==> src/rtl/card_dealer.sv <==
// card_dealer: deals cards one at a time from a 52-card deck.
//   Each draw first tries random ranks taken from a free-running LFSR. After
//   RETRY_LIMIT misses it falls back to a linear scan of the ranks, so every
//   draw ends within a bounded number of cycles.
// Ports:
//   clk, rst     clock and asynchronous active-high reset
//   shuffle      restore the full deck and abort any draw in progress
//   draw_req     request one card (sampled every cycle)
//   card_value   blackjack value of the last dealt card (2..11)
//   card_rank    rank of the last dealt card (0=A, 1..9=2..10, 10=J, 11=Q, 12=K)
//   card_ready   high while the last dealt card is valid
//   busy         high while a draw is in progress
//   cards_left   cards remaining in the deck (0..52)
//   deck_empty   high when cards_left == 0
module card_dealer #(
  parameter logic [15:0] LFSR_SEED   = 16'hACE1,
  parameter int          RETRY_LIMIT = 8
) (
  input  logic       clk,
  input  logic       rst,
  input  logic       shuffle,
  input  logic       draw_req,
  output logic [3:0] card_value,
  output logic [3:0] card_rank,
  output logic       card_ready,
  output logic       busy,
  output logic [5:0] cards_left,
  output logic       deck_empty
);

  localparam int TW = (RETRY_LIMIT < 2) ? 1 : $clog2(RETRY_LIMIT);
  localparam logic [TW-1:0] TRY_LAST = TW'(RETRY_LIMIT - 1);

  typedef enum logic [1:0] {IDLE, DRAW, SCAN, DONE} state_t;

  state_t        state_reg;
  logic [15:0]   lfsr_reg;
  logic [15:0]   lfsr_next;
  logic [TW-1:0] try_reg;
  logic [3:0]    ptr_reg;
  logic [2:0]    cnt_reg [13];
  logic [12:0]   nz;

  logic [3:0]    cand;
  logic [3:0]    cand_mod;
  logic [3:0]    sel;
  logic          sel_valid;
  logic          hit;

  // Galois LFSR, shifts right; taps folded in when the output bit is 1.
  assign lfsr_next = lfsr_reg[0] ? ((lfsr_reg >> 1) ^ 16'hB400) : (lfsr_reg >> 1);

  genvar gi;
  generate
    for (gi = 0; gi < 13; gi++) begin : g_nz
      assign nz[gi] = (cnt_reg[gi] != 3'd0);
    end
  endgenerate

  // A DRAW candidate of 13..15 never hits; it is only used to seed the scan.
  assign cand      = lfsr_reg[3:0];
  assign cand_mod  = (cand >= 4'd13) ? (cand - 4'd13) : cand;
  assign sel_valid = (state_reg == SCAN) || (cand <= 4'd12);
  assign sel       = (state_reg == SCAN) ? ptr_reg : (sel_valid ? cand : 4'd0);
  assign hit       = ((state_reg == DRAW) || (state_reg == SCAN)) && sel_valid && nz[sel];

  assign busy       = (state_reg == DRAW) || (state_reg == SCAN);
  assign deck_empty = (cards_left == 6'd0);

  function automatic logic [3:0] value_of(input logic [3:0] rank);
    if (rank == 4'd0)       return 4'd11;
    else if (rank <= 4'd9)  return rank + 4'd1;
    else                    return 4'd10;
  endfunction

  always_ff @(posedge clk or posedge rst) begin
    if (rst) begin
      state_reg  <= IDLE;
      lfsr_reg   <= LFSR_SEED;
      try_reg    <= '0;
      ptr_reg    <= 4'd0;
      for (int i = 0; i < 13; i++) cnt_reg[i] <= 3'd4;
      cards_left <= 6'd52;
      card_value <= 4'd0;
      card_rank  <= 4'd0;
      card_ready <= 1'b0;
    end else begin
      lfsr_reg <= lfsr_next;
      if (shuffle) begin
        for (int i = 0; i < 13; i++) cnt_reg[i] <= 3'd4;
        cards_left <= 6'd52;
        card_ready <= 1'b0;
        state_reg  <= IDLE;
      end else begin
        case (state_reg)
          IDLE, DONE: begin
            if (draw_req && !deck_empty) begin
              state_reg  <= DRAW;
              card_ready <= 1'b0;
              try_reg    <= '0;
            end
          end
          DRAW, SCAN: begin
            if (hit) begin
              cnt_reg[sel] <= cnt_reg[sel] - 3'd1;
              cards_left   <= cards_left - 6'd1;
              card_rank    <= sel;
              card_value   <= value_of(sel);
              card_ready   <= 1'b1;
              state_reg    <= DONE;
            end else if (state_reg == DRAW) begin
              try_reg <= try_reg + 1'b1;
              if (try_reg == TRY_LAST) begin
                state_reg <= SCAN;
                ptr_reg   <= cand_mod;
              end
            end else begin
              ptr_reg <= (ptr_reg == 4'd12) ? 4'd0 : ptr_reg + 4'd1;
            end
          end
          default: state_reg <= IDLE;
        endcase
      end
    end
  end

endmodule

==> config.mk <==
export PLATFORM = ihp-sg13g2
export DESIGN_NAME = card_dealer
export DESIGN_NICKNAME = d
export VERILOG_FILES = /design/src/rtl/card_dealer.sv
export SDC_FILE = /design/constraint.sdc
export NUM_CORES = 1
export LEC_CHECK = 0
export ABC_AREA = 1
export BUFFER_PORTS_ARGS = -buffer_cell sg13g2_buf_4
export CORE_ASPECT_RATIO = 1.2
export CORE_MARGIN = 20
export CORE_UTILIZATION = 27
export CTS_BUF_LIST = sg13g2_buf_4
export CTS_CLUSTER_DIAMETER = 60
export CTS_CLUSTER_SIZE = 8
export DETAILED_ROUTE_END_ITERATION = 6
export GPL_TIMING_DRIVEN = 0
export HOLD_SLACK_MARGIN = 0.15
export PLACE_DENSITY = 0.42
export SLEW_MARGIN = 20
export SYNTH_ARGS = -nofsm -noshare
export SYNTH_HDL_FRONTEND = slang
export SYNTH_SLANG_ARGS = --single-unit
==> constraint.sdc <==
create_clock -name clk -period 2.2 [get_ports clk]
set_clock_uncertainty 0.05 [all_clocks]
set_input_delay 0.33 -clock clk [delete_from_list [all_inputs] [get_ports clk]]
set_output_delay 0.33 -clock clk [all_outputs]
set_load 0.02 [all_outputs]
==> results of run 1 <==
## worst max-delay path by stage
stage,slack (ns),to,startpoint,cells past startpoint
after floorplan,0.24,card_rank[0],rst,1
after global placement,-0.46,cnt_reg[0],rst,2
after detailed placement,-0.93,state_reg[1],state_reg[1],25
after CTS,0.02,cnt_reg[3],state_reg[1],20
after global routing,0.001,cnt_reg[23],state_reg[1],19
final,0.16,state_reg[1],state_reg[0],26
## cells by family (layout without fill, tap and decap cells)
family	after synthesis	count (layout)	synth area share [%]
simple gates	280	280	29.39
buf+inv	101	192	10.84
compound gates	92	92	10.81
flops	79	79	47.49
xor+xnor	7	7	1.247
mux	1	1	0.2226
## critical path, delay by kind of cell, from the launching register on
| kind | cells | cell delay [ns] |
|---|---|---|
| flip-flops | 1 | 0.20 |
| buffers and inverters | 11 | 0.81 |
| AO/OA/AOI/OAI | 1 | 0.07 |
| AND/OR/NAND/NOR | 14 | 0.79 |
## synthesized netlist by cell type, drive strengths merged
master	instances	area (um2)
or2	2	18.14
o21ai	53	480.8
nor2	80	667.7
nand2	120	939.9
buf	21	391.9
xor2	3	43.55
nor4	1	10.89
dfrbpq	79	3870
mux2	1	18.14
xnor2	4	58.06
a22oi	14	151.9
inv	80	491.7
nor2b	10	97.98
and2	1	9.072
a21oi	25	248.6
nand3	44	399.2
nor3	6	54.43
nand2b	4	47.17
nand4	1	10.89
nand3b	11	139.7
## repair_timing
item,CTS,global route
setup buffers,7,16
pin swaps,9,13
gates resized for setup,35,18
endpoints found under the hold margin,0,0
endpoints found under the setup margin,63,47
## area by class of cell
cell class / instances / share of cell area [%]
sequential: 79 / 41.41
multi-input combinational: 380 / 36.70
timing repair buffer: 73 / 9.766
inverter: 80 / 5.251
buffer: 21 / 4.185
clock buffer: 17 / 2.635
clock inverter: 1 / 0.05813
## power groups by stage
stage / clock (uW) / combinational (uW) / sequential, uW
floorplan: 0 / 1140 / 2380
global placement: 0 / 1720 / 2360
detailed placement: 0 / 1830 / 2350
CTS: 645 / 2010 / 2330
global route: 701 / 2360 / 2350
finish: 624 / 2160 / 2330
## stage by stage
step                utilization (%)  hold slack [ns]  std cells  worst slack (ns)
finish                        31.92           0.1490        651            0.1563
global route                  31.92           0.1610        651          0.001130
CTS                           31.05           0.1519        635           0.02043
detailed placement            29.49           0.1365        610           -0.9269
global placement              28.72           0.1362        579           -0.4614
floorplan                         -           0.1336        560            0.2409
## layer usage
metal   share of wire (%)  track usage, %
Metal5                  0               0
Metal4                3.2        0.009877
Metal3                 43           9.111
Metal2                 54           15.28
## cells in the final DEF, fill, tap and decap left out, types with 22 or more instances in the layout
cell / netlist / layout
nand2_1: 101 / 98
dfrbpq_1: 79 / 75
inv_1: 69 / 70
nor2_1: 56 / 55
o21ai_1: 53 / 53
nand3_1: 44 / 44
buf_4: 2 / 42
buf_1: 3 / 41
nor2_2: 24 / 25
nand2_2: 19 / 22
==> flow_summary.yaml, run 1 <==
critical_path:
  rr_endpoint: "state_reg[1]"
  r2r_slack_ns: 0.16
  cp_slowest_cell: "dfrbpq_2"
  crit_fanout: 8
  critical_path.max_stage_delay_ns: 0.20
  crit-reg2reg-launch: "state_reg[0]"
  r2r_cells: 26
  path_class: "flop to flop"
  cp.required_ns: 2.35
  critPathLaunchType: "flop"
  critPathCaptureType: "flop"
  crit_arrival_ns: 2.19
timing:
  final_hold_viol_count: 0
  timing.setup.tns_ns: 0
  maxSlewViolCount: 0
  clock.fmax_mhz: 489.3
  tightest_slew_ns: 0.3010
  drv_fanout: 1
  period_needed_ns: 2.044
  rsz0062_at_grt: "false"
  setup_viol: 0
  period_share_pct: 92.90
  slew_headroom_pct: 87.99
synthesis:
  yosys_warnings: 1
  ys_seq_area_share_pct: 47.49
  netlist_area_um2: 8150
  yosysUniqueCellTypes: 32
  synth-seq-cells: 79
  synth_nets: 564
  synth_cells: 560
  syn_avg_cell_area_um2: 14.55
layout:
  largest_reg_flops: 39
  nNetsFinal: 656
  area_growth_pct: 14.89
  fillers: 1984
  multiInputGateArea_um2: 3436
  antenna_cells: 0
  final_area_um2: 9364
  regArea_um2: 3877
  drive_above_1_share_pct: 22.27
pwr:
  power_frac_seq_pct: 45.5
  pwr-share-comb_pct: 42.3
  power_density_nw_per_um2: 546.2
  p_sw_uw: 1627
  p_leak_uw: 1.287
  switching_share_pct: 31.81
  clkPwrFrac_pct: 12.2
  p_total_uw: 5114
  cellInternalPower_uw: 3486
  vdd_drop_max_v: 0.01047
detailed_routing:
  via_per_inst: 6.127
  drtPass1Iterations: 4
  drt_iter0_drc: 184
  via_count: 3989
  route.metal4.wl_um: 606
  routed-wl-metal3_um: 8137
  routedWlPerCell_um: 29.32
  drt_wl_total_um: 19090
  drcViolationCount: 0
  wl_metal2_um: 10340
  ant_nets: 0
hold_path:
  hp-class: "flop to flop"
  hp-start: "lfsr_reg[9]"
  whs_path_depth: 0
  hold_end: "lfsr_reg[8]"
cts:
  clk_latency_ns: 0.31
  cts_buffers: 17
  cts_tree: "done"
  clkSlewWorstSetupHoldPaths_ns: 0.05
  clock_path_buffers: 2
  cts_sinks: 79
  hold_buffers: 0
  cts_root_buf: "buf_4"
  cts_max_level: 4
global_route:
  antenna_found_initial: 0
  track_usage_pct: 5.916
  grt_overflow_total: 0
  grt_pass1_vias: 4140
  grt_pass1_wl_um: 29550
  grt_max_degree: 17
placed_design:
  postPlaceCellArea_um2: 8651
  hpwl_um: 14580
  port_buffers: 19
  place.gp.congestion: 0.4833
floorplan:
  ios: 21
  start_util_pct: 27.78
  die_y_um: 230.3
  die_x_um: 198.6
  nWellTaps: 0
  coreArea_um2: 29340
  die-area_um2: 45740
  num_rows: 49
run:
  maxCapViolCount: 0
status:
  violations: "fanout limit"
  outcome: "complete, but fails checks"
No activity file was read; power rests on OpenSTA's default activity.
==> run 2: changes to the inputs <==
--- a/config.mk
+++ b/config.mk
@@ -14,7 +14,7 @@
 export CTS_CLUSTER_DIAMETER = 60
 export CTS_CLUSTER_SIZE = 8
 export DETAILED_ROUTE_END_ITERATION = 6
-export GPL_TIMING_DRIVEN = 0
+export GPL_TIMING_DRIVEN = 1
 export HOLD_SLACK_MARGIN = 0.15
 export PLACE_DENSITY = 0.42
 export SLEW_MARGIN = 20
==> run 2 against run 1 <==
- the flow still finishes with violations (fanout limit)
- combinational power decreased by 26%
- core utilization decreased by 1.8 points
- clock power decreased by 2%
- critical endpoint is now cnt_reg[7]
- worst hold slack got worse by 0.00061 ns
==> flow_summary.yaml, run 2 (synthesis results as in run 1) <==
status:
  violations: "fanout limit"
  outcome: "complete, but fails checks"
global_route:
  grt_max_degree: 17
  grt_pass1_vias: 3908
  grt_pass1_wl_um: 26060
  track_usage_pct: 5.145
  grt_overflow_total: 0
  antenna_found_initial: 0
layout:
  nNetsFinal: 647
  antenna_cells: 0
  final_area_um2: 8838
  final_cell_count_no_fill: 642
  fillers: 2029
  drive_above_1_share_pct: 16.82
  finish.utilization_pct: 30.12
  area_growth_pct: 8.437
  largest_reg_flops: 39
  layout_common_cells: "nand2_1 (101), dfrbpq_1 (79), inv_1 (70)"
  final_common_cell: "nand2_1"
cts:
  clkSlewWorstSetupHoldPaths_ns: 0.05
  cts_root_buf: "buf_4"
  clk_latency_ns: 0.31
  cts_buffers: 17
  cts_tree: "done"
  cts_sinks: 79
  clock_path_buffers: 2
  cts_max_level: 4
critical_path:
  crit_chain: "nand2_2 -> buf_1 -> nand2_1 -> nand2_2 -> nor2_2 -> buf_1 -> a22oi_1 -> a21oi_1 -> nor2_1 -> nand2_1 -> xnor2_1 -> buf_2 -> nand3_1 -> o21ai_1"
  critPathCaptureType: "flop"
  rr_endpoint: "cnt_reg[7]"
  crit_fanout: 7
  startpoint: "state_reg[1]"
  critical_path.max_stage_delay_ns: 0.22
  crit_arrival_ns: 2.13
  r2r_slack_ns: 0.18
  r2r_cells: 14
  cp_slowest_cell: "dfrbpq_1"
  critical_path_depth: 14
  crit_family: "simple AND/OR/NAND/NOR gates"
  crit-reg2reg-launch: "state_reg[1]"
  crit_end: "cnt_reg[7]"
  path_class: "flop to flop"
  cp.required_ns: 2.32
  critPathLaunchType: "flop"
  critPathBufInv: 3
detailed_routing:
  drtPass1Iterations: 4
  drcViolationCount: 0
  via_count: 3812
  drt_iter0_drc: 218
  ant_nets: 0
  via_per_inst: 5.938
  drt_wl_total_um: 16750
  routedWlPerCell_um: 26.08
placed_design:
  hpwl_um: 13080
  port_buffers: 20
  place.gp.congestion: 0.4988
  dp_cells: 614
  postPlaceCellArea_um2: 8499
timing:
  drv_fanout: 1
  maxSlewViolCount: 0
  setup_viol: 0
  final_hold_viol_count: 0
  period_share_pct: 91.71
  rsz0062_at_grt: "false"
  tightest_slew_ns: 0.3980
  timing.setup.tns_ns: 0
  clock.fmax_mhz: 495.6
  period_needed_ns: 2.018
  slew_headroom_pct: 84.13
run:
  maxCapViolCount: 0
floorplan:
  die_x_um: 198.6
  nWellTaps: 0
  die-area_um2: 45740
  ios: 21
  die_y_um: 230.3
  coreArea_um2: 29340
  start_util_pct: 27.78
  num_rows: 49
pwr:
  p_leak_uw: 1.304
  p_total_uw: 4545
  power_density_nw_per_um2: 514.3
  vdd_drop_max_v: 0.01281
hold_path:
  hp-class: "flop to flop"
[run 2: changes by cell type in the layout (fill, tap and decap cells not counted), moves of 2 or more]
cell,previous run,this run
buf_8,17,2
buf_1,41,55
buf_4,42,39
nand2_2,22,19
nand2_1,98,101
a21oi_1,17,21
dfrbpq_1,75,79
buf_2,7,5
buf_16,4,0
a21oi_2,8,4
dfrbpq_2,4,0
[run 2: routing by layer]
metal	up-vias	share of wire, %	track usage, %	wire length [um]
Metal5	-	0.012	0	2
Metal4	2	2.0	0	340
Metal3	61	43	8.099	7260
Metal2	1735	55	13.07	9141
Metal1	2014	-	-	-
[run 2: worst reg2reg max path: stages (launching register included)]
cell      delay [ns]
dfrbpq_1        0.22
nand2_2         0.13
buf_1           0.13
nand2_1         0.06
nand2_2         0.13
nor2_2          0.18
buf_1           0.17
a22oi_1         0.10
a21oi_1         0.11
nor2_1          0.07
nand2_1         0.06
xnor2_1         0.15
buf_2           0.16
nand3_1         0.09
o21ai_1         0.06
[run 2: metrics by stage]
| stage | hold WS, ns | worst slack [ns] |
|---|---|---|
| 2_1_floorplan | 0.1336 | 0.2409 |
| 3_3_place_gp | 0.1350 | 0.1374 |
| 3_5_place_dp | 0.1365 | 0.1072 |
| 4_1_cts | 0.1507 | 0.08066 |
| 5_1_grt | 0.1549 | 0.003337 |
| 6_report | 0.1484 | 0.1824 |
[run 2: what timing repair did]
action | in CTS | in global routing
endpoints found under the setup margin | 0 | 23
resized for setup | 0 | 3
hold buffers | 1 | 0
setup buffers | 0 | 9
endpoints found under the hold margin | 1 | 0
[run 2: power by group]
part / switching, uW / internal (uW)
logic: 1010 / 591
registers: 106 / 2230
clock network: 327 / 282
total: 1440 / 3100
[run 2: worst min path at each step]
stage                      startpoint           to  slack (ns)  depth (start not counted)
after floorplan           lfsr_reg[4]  lfsr_reg[3]        0.13                          0
after global placement    lfsr_reg[7]  lfsr_reg[6]        0.13                          0
after detailed placement  lfsr_reg[6]  lfsr_reg[5]        0.14                          0
after CTS                 lfsr_reg[7]  lfsr_reg[6]        0.15                          0
after global routing      lfsr_reg[9]  lfsr_reg[8]        0.15                          0
final                     lfsr_reg[7]  lfsr_reg[6]        0.15                          0
[run 2: layout make-up]
type                       instances  area, um2  area share, %
clock buffer                      17      246.8          2.792
clock inverter                     1      5.443        0.06159
inverter                          80      491.7          5.564
multi-input combinational        380       3397          38.43
sequential                        79       3870          43.79
timing repair buffer              85      827.4          9.362
==> run 3: changes to the inputs <==
--- a/config.mk
+++ b/config.mk
@@ -9,15 +9,14 @@
 export BUFFER_PORTS_ARGS = -buffer_cell sg13g2_buf_4
 export CORE_ASPECT_RATIO = 1.2
 export CORE_MARGIN = 20
-export CORE_UTILIZATION = 27
+export CORE_UTILIZATION = 55
 export CTS_BUF_LIST = sg13g2_buf_4
 export CTS_CLUSTER_DIAMETER = 60
 export CTS_CLUSTER_SIZE = 8
 export DETAILED_ROUTE_END_ITERATION = 6
 export GPL_TIMING_DRIVEN = 1
 export HOLD_SLACK_MARGIN = 0.15
-export PLACE_DENSITY = 0.42
-export SLEW_MARGIN = 20
+export PLACE_DENSITY_LB_ADDON = 0.12
 export SYNTH_ARGS = -nofsm -noshare
 export SYNTH_HDL_FRONTEND = slang
 export SYNTH_SLANG_ARGS = --single-unit
==> run 3 against run 2 <==
- the run still ends with fanout limit unresolved
- sequential power about the same
- wire length shrank 9.1%
- worst hold slack better by 0.0018 ns
- sequential cell count unchanged
- power is 2.5% lower
- global-route usage is 2.9 points higher
- critical path depth rose by 3
- final cell count is 2.6% lower
- non-clock buffer count is 17 lower
- core utilization grew 31 points
- combinational power down 6%
- clock power down 2%
- critical path type unchanged
- critical endpoint is now cnt_reg[0]
- largest cell class unchanged
==> flow_summary.yaml, run 3 (synthesis results as in run 1) <==
cts:
  cts_sinks: 79
  cts_root_buf: "buf_4"
  cts_tree: "done"
  hold_buffers: 0
  clk_latency_ns: 0.29
  clock_path_buffers: 2
  cts_buffers: 17
  cts_max_level: 4
  clkSlewWorstSetupHoldPaths_ns: 0.04
timing:
  drv_fanout: 1
  period_share_pct: 93.92
  clock.fmax_mhz: 483.9
  rsz0062_at_grt: "false"
  setup_viol: 0
  slew_headroom_pct: 87.23
  setup_slack_ns: 0.1337
  timing.setup.tns_ns: 0
  tightest_slew_ns: 0.3201
  maxSlewViolCount: 0
  period_needed_ns: 2.066
  final_hold_viol_count: 0
placed_design:
  hpwl_um: 11860
  place.gp.congestion: 0.4612
  pre_cts_slack_ns: 0.03213
  port_buffers: 20
floorplan:
  start_util_pct: 57.19
  coreArea_um2: 14250
  die_x_um: 151.1
  die-area_um2: 26200
  num_rows: 34
  die_y_um: 173.4
  nWellTaps: 0
  ios: 21
critical_path:
  crit_arrival_ns: 2.19
  cp.required_ns: 2.32
  critPathLaunchType: "flop"
  r2r_cells: 17
  path_class: "flop to flop"
  crit_fanout: 8
  critPathCaptureType: "flop"
detailed_routing:
  drtPass1Iterations: 4
  ant_nets: 0
  via_per_inst: 6.229
  drt_iter0_drc: 184
  drcViolationCount: 0
  wl_metal2_um: 8379
  route.metal4.wl_um: 943
  routedWlPerCell_um: 24.34
  drt_wl_total_um: 15210
  highest_layer: "Metal4"
  routed-wl-metal3_um: 5891
  via_count: 3893
global_route:
  grt_max_degree: 17
  antenna_found_initial: 0
  track_usage_pct: 8.075
  grt_pass1_vias: 3859
  grt_overflow_total: 0
  grt_pass1_wl_um: 24160
layout:
  largest_reg_flops: 39
  nNetsFinal: 630
  area_growth_pct: 6.567
  drive_above_1_share_pct: 17.60
  final_common_cell: "nand2_1"
  antenna_cells: 0
  layout_common_cells: "nand2_1 (101), dfrbpq_1 (79), inv_1 (70)"
pwr:
  power_density_nw_per_um2: 510.0
  vdd_drop_max_v: 0.01250
  p_leak_uw: 0.3863
run:
  maxCapViolCount: 0
status:
  violations: "fanout limit"
  outcome: "complete, but fails checks"
hold_path:
  hp-class: "flop to flop"
  whs_path_depth: 0
==> run 3: changes by cell type in the layout (fill, tap and decap cells not counted) <==
cell / delta
buf_8: -2
buf_2: +3
buf_4: +1
buf_1: -18
dlygate4sd3_1: -1
==> run 3: path summary, 6_finish.rpt <==
check / start / to / slack (ns)
max reg2reg: state_reg[0] / cnt_reg[0] / 0.13
max: state_reg[0] / cnt_reg[0] / 0.13
min reg2reg: lfsr_reg[9] / lfsr_reg[8] / 0.15
max in group asynchronous: rst / cnt_reg[27] / 1.15
min in group asynchronous: rst / lfsr_reg[4] / 0.36
min: lfsr_reg[9] / lfsr_reg[8] / 0.15
==> run 3: area by class of cell <==
type	instances	area, um2
fillers	769	5565
flip-flops and latches	79	3870
multi-input cells	380	3397
repair buffers	68	675.0
inverters	80	491.7
clock buffers	17	246.8
clock inverters	1	5.443
==> run 3: repair_timing <==
action / 4_1_cts / 5_1_grt
setup buffers: 0 / 6
setup endpoints to repair: 0 / 21
resized for setup: 0 / 2
==> run 3: metrics by stage <==
stage	hold slack (ns)	total power (uW)	instances	util, %	area (um2)
final	0.1502	4430	625	60.95	8686
after global routing	0.1564	4647	625	60.95	8686
after CTS	0.1539	4418	619	60.57	8631
after detailed placement	0.1354	3826	601	58.80	8379
after global placement	0.1376	3806	601	58.80	8379
after floorplan	0.1336	3514	560	-	8150
==> run 3: layer usage <==
| metal | global-route usage, % | up-vias |
|---|---|---|
| Metal5 | 0 | - |
| Metal4 | 0.3215 | 0 |
| Metal3 | 11.65 | 129 |
| Metal2 | 21.22 | 1780 |
| Metal1 | - | 1984 |
==> run 3: power breakdown <==
part           internal (uW)  switching [uW]
Clock                    283             314
Combinational            527             974
Sequential              2230             106
Total                   3030            1390
==> run 3: worst max-delay path: stages (launching register included) <==
cell and delay, ns:
dfrbpq_1 0.21, inv_4 0.04, nand2_2 0.11, nor2_2 0.10
inv_2 0.04, nand2_2 0.06, buf_1 0.18, nand3_1 0.21
nand2_1 0.09, nor2_2 0.04, a21oi_1 0.08, nor2_2 0.05
nand2_2 0.05, nand2_2 0.11, nor2_2 0.20, buf_2 0.16
nand3b_1 0.12, nand2_1 0.06
